File: src/rtl/alu_pkg.sv
// Shared constants, opcode map, FSM state encoding and the single-cycle ALU function
// for the execute stage.
package alu_pkg;

   localparam int DATA_W = 16;
   localparam int ADDR_W = 5;
   localparam int OP_W   = 4;

   localparam logic [OP_W-1:0] OP_ADD   = 4'd0;
   localparam logic [OP_W-1:0] OP_SUB   = 4'd1;
   localparam logic [OP_W-1:0] OP_AND   = 4'd2;
   localparam logic [OP_W-1:0] OP_OR    = 4'd3;
   localparam logic [OP_W-1:0] OP_XOR   = 4'd4;
   localparam logic [OP_W-1:0] OP_NOT   = 4'd5;
   localparam logic [OP_W-1:0] OP_SHL   = 4'd6;
   localparam logic [OP_W-1:0] OP_SHR   = 4'd7;
   localparam logic [OP_W-1:0] OP_SLT   = 4'd8;
   localparam logic [OP_W-1:0] OP_MUL   = 4'd9;
   localparam logic [OP_W-1:0] OP_PASSB = 4'd10;

   typedef enum logic {
      ST_IDLE = 1'b0,
      ST_MUL  = 1'b1
   } stateT;

   // writes is set only for ops that complete in one cycle; MUL and NOPs leave it clear.
   typedef struct packed {
      logic [DATA_W-1:0] result;
      logic              carry;
      logic              writes;
   } aluOutT;

   // Shifts run on a widened word so the bit falling off the end lands in the carry slot;
   // a shift of zero therefore naturally yields carry 0.
   function automatic aluOutT aluCompute(input logic [OP_W-1:0] op,
                                         input logic [DATA_W-1:0] a,
                                         input logic [DATA_W-1:0] b);
      aluOutT          r;
      logic [DATA_W:0] wide;
      logic [3:0]      amt;
      r    = '0;
      wide = '0;
      amt  = b[3:0];
      case (op)
         OP_ADD: begin
            wide     = {1'b0, a} + {1'b0, b};
            r.result = wide[DATA_W-1:0];
            r.carry  = wide[DATA_W];
            r.writes = 1'b1;
         end
         OP_SUB: begin
            wide     = {1'b0, a} - {1'b0, b};
            r.result = wide[DATA_W-1:0];
            r.carry  = wide[DATA_W];
            r.writes = 1'b1;
         end
         OP_AND: begin
            r.result = a & b;
            r.writes = 1'b1;
         end
         OP_OR: begin
            r.result = a | b;
            r.writes = 1'b1;
         end
         OP_XOR: begin
            r.result = a ^ b;
            r.writes = 1'b1;
         end
         OP_NOT: begin
            r.result = ~a;
            r.writes = 1'b1;
         end
         OP_SHL: begin
            wide     = {1'b0, a} << amt;
            r.result = wide[DATA_W-1:0];
            r.carry  = wide[DATA_W];
            r.writes = 1'b1;
         end
         OP_SHR: begin
            wide     = {a, 1'b0} >> amt;
            r.result = wide[DATA_W:1];
            r.carry  = wide[0];
            r.writes = 1'b1;
         end
         OP_SLT: begin
            r.result = {{(DATA_W-1){1'b0}}, ($signed(a) < $signed(b))};
            r.writes = 1'b1;
         end
         OP_PASSB: begin
            r.result = b;
            r.writes = 1'b1;
         end
         default: r = '0;
      endcase
      return r;
   endfunction

endpackage

File: src/rtl/seq_multiplier.sv
// Iterative shift-add multiplier: one partial product per clock, DATA_W iterations.
// done/product are combinational so the final iteration's sum is available on the
// same edge that completes it.
module seq_multiplier
   import alu_pkg::*;
(
   input  logic              clk,
   input  logic              rst,
   input  logic              start,
   input  logic [DATA_W-1:0] a,
   input  logic [DATA_W-1:0] b,
   output logic              done,
   output logic [DATA_W-1:0] product
);

   localparam int CNT_W = $clog2(DATA_W);

   logic [DATA_W-1:0] mcand;
   logic [DATA_W-1:0] mplier;
   logic [DATA_W-1:0] acc;
   logic [DATA_W-1:0] accNext;
   logic [CNT_W-1:0]  count;
   logic              running;

   // Accumulator value after the current iteration's conditional add.
   always_comb begin
      accNext = mplier[0] ? (acc + mcand) : acc;
   end

   assign done    = running && (count == CNT_W'(DATA_W - 1));
   assign product = accNext;

   // Latch operands on start, then shift multiplicand left / multiplier right each cycle.
   always_ff @(posedge clk) begin
      if (rst) begin
         mcand   <= '0;
         mplier  <= '0;
         acc     <= '0;
         count   <= '0;
         running <= 1'b0;
      end else if (start) begin
         mcand   <= a;
         mplier  <= b;
         acc     <= '0;
         count   <= '0;
         running <= 1'b1;
      end else if (running) begin
         acc    <= accNext;
         mcand  <= mcand << 1;
         mplier <= mplier >> 1;
         count  <= count + 1'b1;
         if (count == CNT_W'(DATA_W - 1)) begin
            running <= 1'b0;
         end
      end
   end

endmodule

File: src/rtl/alu_execute_stage.sv
// Execute stage: single-cycle ALU ops write back one cycle after accept; MUL holds the
// stage for DATA_W cycles while the sequential multiplier iterates.
module alu_execute_stage
   import alu_pkg::*;
(
   input  logic              clk,
   input  logic              rst,
   input  logic              in_valid,
   output logic              in_ready,
   input  logic [OP_W-1:0]   opcode,
   input  logic [DATA_W-1:0] read_dataA,
   input  logic [DATA_W-1:0] read_dataB,
   input  logic [ADDR_W-1:0] dest_add,
   output logic [ADDR_W-1:0] write_addC,
   output logic [DATA_W-1:0] write_dataC,
   output logic              enable_C,
   output logic              flag_zero,
   output logic              flag_carry,
   output logic              busy
);

   stateT             state;
   stateT             stateNext;
   aluOutT            aluOut;
   logic              accept;
   logic              mulStart;
   logic              mulDone;
   logic [DATA_W-1:0] mulProduct;
   logic [ADDR_W-1:0] mulDest;
   logic              enableNext;
   logic [ADDR_W-1:0] addrNext;
   logic [DATA_W-1:0] dataNext;
   logic              zeroNext;
   logic              carryNext;

   assign in_ready = (state == ST_IDLE) && !rst;
   assign busy     = (state == ST_MUL);
   assign accept   = in_valid && in_ready;
   assign aluOut   = aluCompute(opcode, read_dataA, read_dataB);

   seq_multiplier uMul (
      .clk     (clk),
      .rst     (rst),
      .start   (mulStart),
      .a       (read_dataA),
      .b       (read_dataB),
      .done    (mulDone),
      .product (mulProduct)
   );

   // Next state and next writeback values; outputs hold unless a result is produced.
   always_comb begin
      stateNext  = state;
      mulStart   = 1'b0;
      enableNext = 1'b0;
      addrNext   = write_addC;
      dataNext   = write_dataC;
      zeroNext   = flag_zero;
      carryNext  = flag_carry;
      case (state)
         ST_IDLE: begin
            if (accept && (opcode == OP_MUL)) begin
               mulStart  = 1'b1;
               stateNext = ST_MUL;
            end else if (accept && aluOut.writes) begin
               enableNext = 1'b1;
               addrNext   = dest_add;
               dataNext   = aluOut.result;
               zeroNext   = (aluOut.result == '0);
               carryNext  = aluOut.carry;
            end
         end
         ST_MUL: begin
            if (mulDone) begin
               stateNext  = ST_IDLE;
               enableNext = 1'b1;
               addrNext   = mulDest;
               dataNext   = mulProduct;
               zeroNext   = (mulProduct == '0);
               carryNext  = 1'b0;
            end
         end
         default: stateNext = ST_IDLE;
      endcase
   end

   // State, registered writeback port/flags and the latched MUL destination.
   always_ff @(posedge clk) begin
      if (rst) begin
         state       <= ST_IDLE;
         enable_C    <= 1'b0;
         write_addC  <= '0;
         write_dataC <= '0;
         flag_zero   <= 1'b0;
         flag_carry  <= 1'b0;
         mulDest     <= '0;
      end else begin
         state       <= stateNext;
         enable_C    <= enableNext;
         write_addC  <= addrNext;
         write_dataC <= dataNext;
         flag_zero   <= zeroNext;
         flag_carry  <= carryNext;
         if (mulStart) begin
            mulDest <= dest_add;
         end
      end
   end

endmodule

File: config.mk
export PLATFORM = asap7
export DESIGN_NAME = alu_execute_stage
export DESIGN_NICKNAME = d
export VERILOG_FILES = /design/src/rtl/alu_pkg.sv /design/src/rtl/seq_multiplier.sv /design/src/rtl/alu_execute_stage.sv
export SDC_FILE = /design/constraint.sdc
export NUM_CORES = 1
export LEC_CHECK = 0
export ABC_CLOCK_PERIOD_IN_PS = 585
export BUFFER_PORTS_ARGS = -buffer_cell BUFx2_ASAP7_75t_R
export CAP_MARGIN = 5
export CORE_MARGIN = 1
export CORE_UTILIZATION = 38
export CORNER = BC
export CTS_BUF_LIST = BUFx16f_ASAP7_75t_R
export DETAILED_ROUTE_END_ITERATION = 8
export GPL_TIMING_DRIVEN = 0
export SLEW_MARGIN = 25
export SYNTH_ARGS = -nofsm -noshare
export SYNTH_HDL_FRONTEND = slang
export SYNTH_HIERARCHICAL = 1
export SYNTH_MINIMUM_KEEP_SIZE = 0
export SYNTH_SLANG_ARGS = --single-unit
export TNS_END_PERCENT = 30
File: constraint.sdc
# times in ps, capacitances in fF
create_clock -name clk -period 585 [get_ports clk]
set_clock_uncertainty 15 [all_clocks]
set_input_delay 29.25 -clock clk [delete_from_list [all_inputs] [get_ports clk]]
set_output_delay 29.25 -clock clk [all_outputs]
set_load 0.5 [all_outputs]
==> run metrics, run 1 <==
H-tree depth 3; Syn Inst Count 1,326; pre-CTS setup slack 93.41 ps; worst-path cell chain BUFx2, BUFx2, BUFx12f, INVx2, OA31x2, OA31x2, OA21x2, AOI21x1, AO21x1, MAJx2, MAJx2, FAx1, OR4x1, AO21x1, AND4x1, OA211x2, AND4x1, AND5x1, AND4x1, AND4x1, OA221x2; detailed-route via count 13,222; post-synthesis compound-gate area fraction 34.22%; slowest stage delay, CP 31 ps; Rel. slew slack 81.76%; Setup Fix Bufs, Post-CTS 0; Syn. warnings 33; FP Rows 73; Critical Path AT 479 ps; Worst setup SP type input port; CP delay by family, top compound AO/OA/AOI/OAI gates; Max clock buf depth 2; Worst Tran Pin Value 58.37 ps; post-route ant nets 0; Final Hold Viols 0; TritonCTS buffer count 9; routed wire length 4.509 mm; nets 1,477; Die ar. 479.8 um^2; sequential area share after synthesis 16.07%; largest family of logic cells by synthesized area compound AO/OA/AOI/OAI gates; CP bufs+invs 4; largest net degree at the start of global routing 17; maximum clock rate 2150 MHz; peak supply drop 1.912 mV; clock sink count 83; Worst Path Required 599 ps; DIE HEIGHT 21.91 um; Yosys cell types 53; xor/xnor share of the synthesized area 8.028%; critical path's slowest cell OA31x2; max-cap violation count 0; average cell area after synthesis 0.1136 um^2; ys flop type DFFHQNx1; I/O pin count 70; critical path type in -> reg; Min Clock Period, post-route 465.1 ps; Total GRT Usage 11.04%; Worst-Skew Late Latency 40 ps; first-pass GRT wire length 6.608 mm; core area 391.7 um^2; Antenna diodes 0; max-slew violations 0; HPWL Detailed 3.666 mm; Clock transition at path regs 10 ps; setup TNS 0 ps; Setup-failing EPs final 0; static leakage 116.3 nW; synthesized flop and latch total 83; worst setup margin 119.9 ps; Remaining Overflow, GRT 0; Layout Area Growth over Synthesis 9.974%; area share of and/or/nand/nor cells after synthesis 28.21%; drt wl/cell 2.854 um; Worst Hold Class in -> reg; routability cong. 0.6409; TritonRoute pass-1 iters 4; synthesized area 150.6 um^2; CTS root buffer BUFx16f; Post-CTS Resized 0; Starting Density 38.44%; outcome finished clean; number of port buffers 67; Final period util 79.50%; layout cell share with drive strength beyond 1 48.12%; CP Capture Type flop; RSZ-0062 raised after global routing no; Layout Utilization 42.28%; Power Density 4556 nW/um^2; post-synth net total 1,374; CTS tree built; drt drc 0; vias in the first global route 11,327; routed vias/inst 8.368; most frequent CP cell AND4x1; CP max FO 10; adder-cell share of the synthesized area 3.593%; post-synthesis async set-or-reset flop share 0%; drt initial violations 351; DIE WIDTH 21.91 um
timing repair:
item | in CTS | in global routing
hold buffers | 25 | 0
hold endpoints to repair | 24 | 0
endpoints found under the setup margin | 0 | 0
final cells by class:
type | count | area (um^2)
flip-flops and latches | 83 | 24.20
well taps | 146 | 4.257
clock buffers | 9 | 2.887
fillers | 2019 | 226.1
multi-input cells | 1018 | 111.5
plain buffers | 122 | 10.29
inverters | 103 | 4.578
clock inverters | 7 | 1.166
repair buffers | 92 | 6.707
path summary, 6_finish.rpt:
path	slack, ps	depth (start not counted)	to	start
max	120	21	flag_zero	read_dataB[0]
min	4	3	uMul/mcand[12]	read_dataA[12]
max reg2reg	171	15	flag_zero	uMul/mcand[0]
min reg2reg	21	1	write_dataC[13]	write_dataC[13]
worst reg2reg max path: cells and delay by family, from the launching register on:
family,cells,stage delay (ps)
adder cells (fa/ha/maj),3,70
flip-flops,1,52
AND/OR/NAND/NOR,7,153
XOR/XNOR,2,56
AO/OA/AOI/OAI,3,60
per-layer routing:
| layer | vias to the layer above | wire [um] | GRT usage, % |
|---|---|---|---|
| M1 | 4880 | - | - |
| M2 | 7243 | 1745 | 27.05 |
| M3 | 1008 | 2114 | 21.68 |
| M4 | 87 | 573 | 3.440 |
| M5 | 4 | 72 | 1.444 |
| M6 | 0 | 2 | 0 |
| M7 | - | 0 | 0 |
cell families after synthesis:
family                   count (synthesis)
AO/OA/AOI/OAI                          443
XOR/XNOR                                75
adder cells (fa/ha/maj)                 39
buffers and inverters                  225
flip-flops                              83
AND/OR/NAND/NOR                        461
state kept, by name, indices dropped and copies added (netlist names), 4 cells and up:
name and flops:
mulDest 5, uMul/mplier 16, uMul/mcand 16, write_addC 5
write_dataC 16, uMul/count 4, uMul/acc 16
where the power goes:
part | switching, mW | internal, mW
clock network | 0.108 | 0.149
registers | 0.00343 | 0.222
logic | 0.141 | 0.130
per-stage QoR:
step | area, um^2 | hold slack, ps | total power [mW] | instances
after global placement | 159.7 | 20.42 | 0.4951 | 1539
after CTS | 165.6 | 0.2412 | 0.7535 | 1580
after global routing | 165.6 | 2.302 | 0.7725 | 1580
after detailed placement | 159.7 | 20.24 | 0.4955 | 1539
after floorplan | 150.6 | 10.58 | 0.4505 | 1326
final | 165.6 | 3.815 | 0.7544 | 1580
Yosys cell counts (all sizes together) (6+ instances only):
master,n,area share (%)
AND3,39,2.3
OAI22,12,1.2
AOI21,21,1.6
MAJ,35,3.1
OR2,40,2.3
INV,103,3.0
AOI211,9,1.0
OA22,7,0.68
NAND2,110,6.5
OR4,26,1.8
AO21,133,7.7
AOI221,7,0.95
OA21,59,4.0
OR3,41,2.4
AO221,15,1.5
AND4,15,1.0
AND2,102,6.0
OA211,110,8.5
OAI21,28,2.2
NOR2,68,4.0
DFFHQN,83,16
XOR2,27,2.9
BUF,122,6.8
XNOR2,48,5.2
AO32,8,0.62
NOR3,6,0.64
placed cells by master (no fill, tap or decap), types with 6 or more instances in the layout:
master,count
OR2x2,40
OA211x2,110
OR4x1,26
DFFHQNx1,83
AO221x1,14
INVx1,99
NOR2x1,67
XNOR2x2,44
OA22x2,7
AO21x1,131
AND2x2,100
NAND2x1,108
BUFx2,182
XOR2x2,27
OAI22x1,12
OAI21x1,28
AND3x1,38
MAJx2,35
BUFx16f,9
OR3x1,41
AO32x1,8
AOI221x1,7
NOR3x1,6
AND4x1,15
AOI21x1,21
BUFx3,20
OA21x2,59
AOI211x1,9
Power figures use the tool's default switching activity.
==> inputs of run 2 (changes only) <==
Settings changed: ABC_AREA set to 1, ABC_CLOCK_PERIOD_IN_PS 585 to 375.
Clock period 585 ps to 375 ps, I/O delays scaled along.
==> run 2 against run 1 <==
Compared with the run above:
- worst setup slack worse by 93 ps
- clock power rose by 69%
- sequential power up 55%
- synthesized cell count increased by 16%
- routed wire length rose by 0.73%
- die area is 8.5% higher
- first-iteration DRC count is 50% lower
- via count is 1.1% lower
- total power increased by 62%
- critical path depth fell by 1
- combinational power is 61% higher
- sequential share of layout area shrank 1.1 points
- critical path type unchanged
- largest power group unchanged
==> run metrics, run 2 <==
Finished Layout Cells 1,787 (was 1,580); slowest stage delay, CP 35 ps (was 31 ps); Worst Tran Pin Value 80.30 ps (was 58.37 ps); Syn. warnings 33 (unchanged); reg-to-reg endpoint flag_zero (unchanged); Final Hold Viols 0 (unchanged); post-synth top area share 14.70% (was 16.07%); routed vias/inst 7.317 (was 8.368); HPWL Detailed 3.855 mm (was 3.666 mm); Critical Path AT 359 ps (was 479 ps); TritonRoute pass-1 iters 3 (was 4); post-synth net total 1,587 (was 1,374); Placed Cells 1,758 (was 1,539); post-route ant nets 0 (unchanged); first-pass GRT wire length 6.719 mm (was 6.608 mm); most frequent CP cell OAI21x1 (was AND4x1); vias in the first global route 11,914 (was 11,327); most frequent cells after synthesis 246 x NAND2x1, 207 x NOR2x1, 198 x INVx1 (was 131 x AO21x1, 110 x OA211x2, 108 x NAND2x1); HP Start rst (was read_dataA[12]); maximum clock rate 2876 MHz; I/O pin count 70 (unchanged); Syn Inst Count 1,539 (was 1,326); core area 425.5 um^2 (was 391.7 um^2); largest net degree at the start of global routing 16 (was 17); Synth area leader DFFHQNx1 (unchanged); routability cong. 0.6432 (was 0.6409); Total GRT Usage 10.29% (was 11.04%); setup slack, reg-to-reg 45 ps (was 171 ps); routed wire length 4.542 mm (was 4.509 mm); drt drc 0 (unchanged); DIE WIDTH 22.82 um (was 21.91 um); Final period util 92.72%; hold path endpoint flag_zero (was uMul/mcand[12]); FF-to-FF Start uMul/acc[1] (was uMul/mcand[0]); RSZ-0062 raised after global routing no (unchanged); Rel. slew slack 74.91% (was 81.76%); Power Density 6814 nW/um^2 (was 4556 nW/um^2); synthesized flop and latch total 83 (unchanged); max-slew violations 0 (unchanged); worst reg2reg path depth 15 (unchanged); total power 1.220 mW (was 0.7544 mW); Clock transition at path regs 10 ps (about the same); CTS tree built (unchanged); synthesized area 164.7 um^2 (was 150.6 um^2); post-synthesis async set-or-reset flop share 0% (unchanged); CP delay by family, top compound AO/OA/AOI/OAI gates (unchanged); max-cap violation count 0 (unchanged); Layout Area Growth over Synthesis 8.775% (was 9.974%); detailed-route via count 13,076 (was 13,222); worst-path cell chain BUFx2, BUFx3, NOR2x1, INVx1, AOI21x1, OAI21x1, OAI21x1, NAND2x2, NAND2x2, NAND2x1, AO21x1, FAx1, AO22x1, NOR2x1, NAND2x1, AOI211x1, OAI21x1, NOR3x1, NAND3x1, AOI21x1 (was BUFx2, BUFx2, BUFx12f, INVx2, OA31x2, OA31x2, OA21x2, AOI21x1, AO21x1, MAJx2, MAJx2, FAx1, OR4x1, AO21x1, AND4x1, OA211x2, AND4x1, AND5x1, AND4x1, AND4x1, OA221x2); Yosys cell types 41 (was 53); hold path cells 4 (was 3); H-tree depth 3 (unchanged); nets 1,678 (was 1,477); CP bufs+invs 3 (was 4); Fill cells 2,275 (was 2,019); setup TNS 0 ps (unchanged); Max clock buf depth 2 (unchanged); static leakage 118.8 nW (was 116.3 nW); Starting Density 38.70% (was 38.44%); CP Capture Type flop (unchanged); Antenna diodes 0 (unchanged); most common cell after layout, fill and taps aside NAND2x1 (was BUFx2); peak supply drop 3.972 mV (was 1.912 mV); number of port buffers 67 (unchanged); average cell area after synthesis 0.1070 um^2 (was 0.1136 um^2); critical path type in -> reg (unchanged); Worst-Skew Late Latency 38 ps (was 40 ps); Worst Path Required 387 ps (was 599 ps); CP max FO 8 (was 10); Die ar. 520.5 um^2 (was 479.8 um^2); TritonCTS buffer count 9 (unchanged); Post-CTS Resized 0 (unchanged); Min Clock Period, post-route 347.7 ps; Setup Fix Bufs, Post-CTS 0 (unchanged); ys flop type DFFHQNx1 (unchanged); layout cell share with drive strength beyond 1 24.95% (was 48.12%); sequential area share after synthesis 14.70% (was 16.07%); most common cell in the synthesized netlist NAND2x1 (was AO21x1); clock sink count 83 (unchanged); Setup-failing EPs final 0 (unchanged); most frequent cells in the layout 246 x NAND2x1, 207 x NOR2x1, 198 x INVx1 (was 182 x BUFx2, 131 x AO21x1, 110 x OA211x2); DIE HEIGHT 22.82 um (was 21.91 um); Synth area leaders DFFHQNx1 15%, NAND2x1 13%, NOR2x1 11% (was DFFHQNx1 16%, OA211x2 8.5%, AO21x1 7.6%); outcome finished clean (unchanged); area occupied by multi-input gates 123.2 um^2 (was 111.5 um^2); FP Rows 76 (was 73); drt wl/cell 2.542 um (was 2.854 um); hold_buf cts 13 (was 25); Hold Slack 3.007 ps (was 3.815 ps); drt initial violations 175 (was 351); Worst Hold Class in -> reg (unchanged); CTS root buffer BUFx16f (unchanged); Remaining Overflow, GRT 0 (unchanged); Worst setup SP type input port (unchanged); Seq. cell area 24.20 um^2 (unchanged); critical path's slowest cell FAx1 (was OA31x2)
==> run 2: cells by family after synthesis <==
logic type	synth area share, %
AOI/OAI and AO/OA	32.57
xor gates and xnor gates	6.181
adders and majority gates	1.054
buffers and inverters	10.48
DFF	14.70
and+or+nand+nor	35.02
==> run 2: worst max path at each step <==
stage / start / end / slack, ps / cells after the start
floorplan: read_dataA[4] / flag_zero / 62 / 18
global placement: read_dataB[1] / flag_zero / -12 / 20
detailed placement: read_dataB[1] / flag_zero / -12 / 20
CTS: read_dataB[1] / flag_zero / 31 / 20
global route: read_dataB[1] / flag_zero / 19 / 20
finish: read_dataB[1] / flag_zero / 27 / 20
==> run 2: where the power goes <==
part | switching (mW) | internal, mW
Sequential | 0.00344 | 0.345
Combinational | 0.281 | 0.157
Clock | 0.161 | 0.274
==> run 2: stage by stage <==
stage               utilization, %  setup WS, ps  instance area [um^2]
floorplan                        -         61.96                 164.7
global placement             40.89        -12.26                 174.0
detailed placement           40.89        -12.08                 174.0
CTS                          42.09         31.29                 179.1
global route                 42.09         19.32                 179.1
finish                       42.09         27.30                 179.1
==> run 2: worst reg2reg max path, stage by stage, from the launching register on <==
cell	delay, ps
DFFHQNx1	53
INVx1	24
FAx1	22
INVx1	13
NAND2x1	19
NOR2x1	12
OAI21x1	19
OAI21x1	12
XOR2x2	21
AOI21x1	12
INVx1	11
OR4x1	25
OR5x1	32
NOR2x1	12
AOI21x1	9
AOI21x1	9
==> run 2: layer usage <==
| layer | wire [um] | up-vias | part of all wire (%) | GRT usage (%) |
|---|---|---|---|---|
| M1 | - | 5164 | - | - |
| M2 | 1751 | 7161 | 39 | 23.84 |
| M3 | 2316 | 677 | 51 | 22.05 |
| M4 | 388 | 74 | 8.5 | 1.978 |
| M5 | 85 | 0 | 1.9 | 1.594 |
| M6 | 0 | 0 | 0 | 0 |
| M7 | 0 | - | 0 | 0 |
==> run 2: cell type report <==
cell class	instances	share of cell area (%)
clock inverter	5	0.3663
tap	152	2.475
sequential	83	13.51
clock buffer	11	1.970
inverter	207	5.153
timing repair buffer	80	3.256
buffer	88	4.477
multi-input combinational	1161	68.79
==> inputs of run 3 (changes only) <==
Settings changed: PLACE_DENSITY set to 0.67, RECOVER_POWER set to 50.
==> run 3 against run 2 <==
Compared with the run above:
- maximum frequency fell by 0.99%
- highest routed layer unchanged
- first-iteration DRC count up 6.9%
- sequential cell count is the same
- utilization fell by 0.16 points
- final area fell by 0.38%
- hold slack got worse by 0.47 ps
- routed wire length down 3.1%
- largest power group unchanged
==> run metrics, run 3 (same netlist as run 2, synthesis figures left out) <==
outcome finished clean (unchanged); Setup Fix Bufs, Post-CTS 0 (unchanged); FP Rows 76 (unchanged); Worst setup SP type input port (unchanged); TritonCTS buffer count 9 (unchanged); core area 425.5 um^2 (unchanged); drt drc 0 (unchanged); Power Density 6656 nW/um^2 (was 6814 nW/um^2); CTS tree built (unchanged); GR peak layer M2 (unchanged); worst-path cell chain BUFx2, BUFx2, NOR2x1, INVx1, AOI21x1, OAI21x1, OAI21x1, NAND2x2, NAND2x2, NAND2x1, AO21x1, FAx1, AO22x1, NOR2x1, NAND2x1, AOI211x1, OAI21x1, NOR3x1, NAND3x1, AOI21x1 (was BUFx2, BUFx3, NOR2x1, INVx1, AOI21x1, OAI21x1, OAI21x1, NAND2x2, NAND2x2, NAND2x1, AO21x1, FAx1, AO22x1, NOR2x1, NAND2x1, AOI211x1, OAI21x1, NOR3x1, NAND3x1, AOI21x1); M3 usage 21.17% (was 22.05%); layout cell share with drive strength beyond 1 24.79% (was 24.95%); Worst Tran Pin Value 83.64 ps (was 80.30 ps); pre-CTS setup slack -9.277 ps (was -12.08 ps); routed wire length 4.401 mm (was 4.542 mm); Post-CTS Resized 0 (unchanged); slowest stage delay, CP 35 ps (about the same); peak supply drop 3.957 mV (was 3.972 mV); routed vias/inst 7.397 (was 7.317); Worst Hold Class in -> reg (unchanged); Max clock buf depth 2 (unchanged); CP bufs+invs 3 (unchanged); hold path cells 4 (unchanged); most common cell after layout, fill and taps aside NAND2x1 (unchanged); Worst-Skew Late Latency 38 ps (about the same); setup TNS 0 ps (unchanged); CP delay by family, top compound AO/OA/AOI/OAI gates (unchanged); GR Layer Usage M2 23.22% (was 23.84%); worst reg2reg path depth 15 (unchanged); post-route ant nets 0 (unchanged); RSZ-0062 raised after global routing no (unchanged); CTS root buffer BUFx16f (unchanged); TritonRoute pass-1 iters 5 (was 3); Die ar. 520.5 um^2 (unchanged); DIE HEIGHT 22.82 um (unchanged); nets 1,677 (was 1,678); hold_buf cts 12 (was 13); maximum clock rate 2848 MHz (was 2876 MHz); critical path type in -> reg (unchanged); max-cap violation count 0 (unchanged); routability cong. 0.6365 (was 0.6432); Final Hold Viols 0 (unchanged); first-pass GRT wire length 6.586 mm (was 6.719 mm); Min Clock Period, post-route 351.2 ps (was 347.7 ps); drt initial violations 187 (was 175); clock sink count 83 (unchanged); Clock transition at path regs 9 ps (was 10 ps); setup slack, reg-to-reg 43 ps (was 45 ps); Rel. slew slack 73.86% (was 74.91%); Antenna diodes 0 (unchanged); Finished Layout Cells 1,786 (was 1,787); FF-to-FF Start uMul/acc[1] (unchanged); hold path endpoint flag_zero (unchanged); largest net degree at the start of global routing 15 (was 16); HP Start rst (unchanged); I/O pin count 70 (unchanged); worst setup margin 23.83 ps (was 27.30 ps); Setup-failing EPs final 0 (unchanged); Layout Area Growth over Synthesis 8.359% (was 8.775%); Total GRT Usage 9.974% (was 10.29%); number of port buffers 67 (unchanged); Final period util 93.64% (was 92.72%); M4 usage in global routing 1.816% (was 1.978%); most frequent CP cell OAI21x1 (unchanged); Post-DP Area 174.0 um^2 (unchanged); post-route cell area 178.4 um^2 (was 179.1 um^2); CP Capture Type flop (unchanged); critical path's slowest cell FAx1 (unchanged); most frequent cells in the layout 247 x NAND2x1, 207 x NOR2x1, 199 x INVx1 (was 246 x NAND2x1, 207 x NOR2x1, 198 x INVx1); Starting Density 38.70% (unchanged); vias in the first global route 11,850 (was 11,914); Fill cells 2,191 (was 2,275); H-tree depth 3 (unchanged); Critical Path AT 363 ps (was 359 ps); Placed Cells 1,758 (unchanged); CP max FO 8 (unchanged); drt wl/cell 2.464 um (was 2.542 um); detailed-route via count 13,211 (was 13,076); DIE WIDTH 22.82 um (unchanged); HPWL Detailed 3.756 mm (was 3.855 mm); reg-to-reg endpoint flag_zero (unchanged); static leakage 118.3 nW (was 118.8 nW); Remaining Overflow, GRT 0 (unchanged); max-slew violations 0 (unchanged); Worst Path Required 387 ps (about the same)
==> run 3: worst max path at each step <==
stage / start / cells past startpoint / slack (ps) / endpoint
floorplan: read_dataA[4] / 18 / 62 / flag_zero
global route: read_dataB[1] / 20 / 15 / flag_zero
CTS: read_dataB[1] / 20 / 33 / flag_zero
global placement: read_dataB[1] / 20 / -8 / flag_zero
detailed placement: read_dataB[1] / 20 / -9 / flag_zero
finish: read_dataB[1] / 20 / 24 / flag_zero
==> run 3: metrics by stage <==
stage               util [%]  hold WS [ps]  power (mW)
floorplan                  -         8.584      0.7166
global placement       40.89         21.06      0.7848
detailed placement     40.89         21.87      0.7879
CTS                    41.95        0.1679       1.188
global route           41.93         1.931       1.214
finish                 41.93         2.541       1.188
==> run 3: power by group <==
part | switching [mW] | internal (mW) | total [mW]
Combinational | 0.280 | 0.156 | 0.437
Clock | 0.152 | 0.250 | 0.402
Sequential | 0.00346 | 0.345 | 0.349
==> run 3: area by class of cell <==
type                    count  area [um^2]  share of cell area, %
plain buffers              88        7.990                  4.478
well taps                 152        4.432                  2.484
clock buffers              10        3.208                  1.798
clock inverters             6       0.4520                 0.2533
repair buffers             79        5.759                  3.228
flip-flops and latches     83        24.20                  13.57
multi-input cells        1161        123.1                  69.02
inverters                 207        9.229                  5.173
==> run 3: worst min-delay path: stages <==
cell	delay (ps)
BUFx2	10
BUFx2	18
AO21x1	13
AOI21x1	5
==> run 3: routing by layer <==
metal	share of wire [%]	vias to the layer above	routed length, um
M1	-	5161	-
M7	0	-	0
M6	0	0	0
M4	9.6	85	424
M2	38	7206	1658
M3	50	759	2212
M5	2.4	0	106
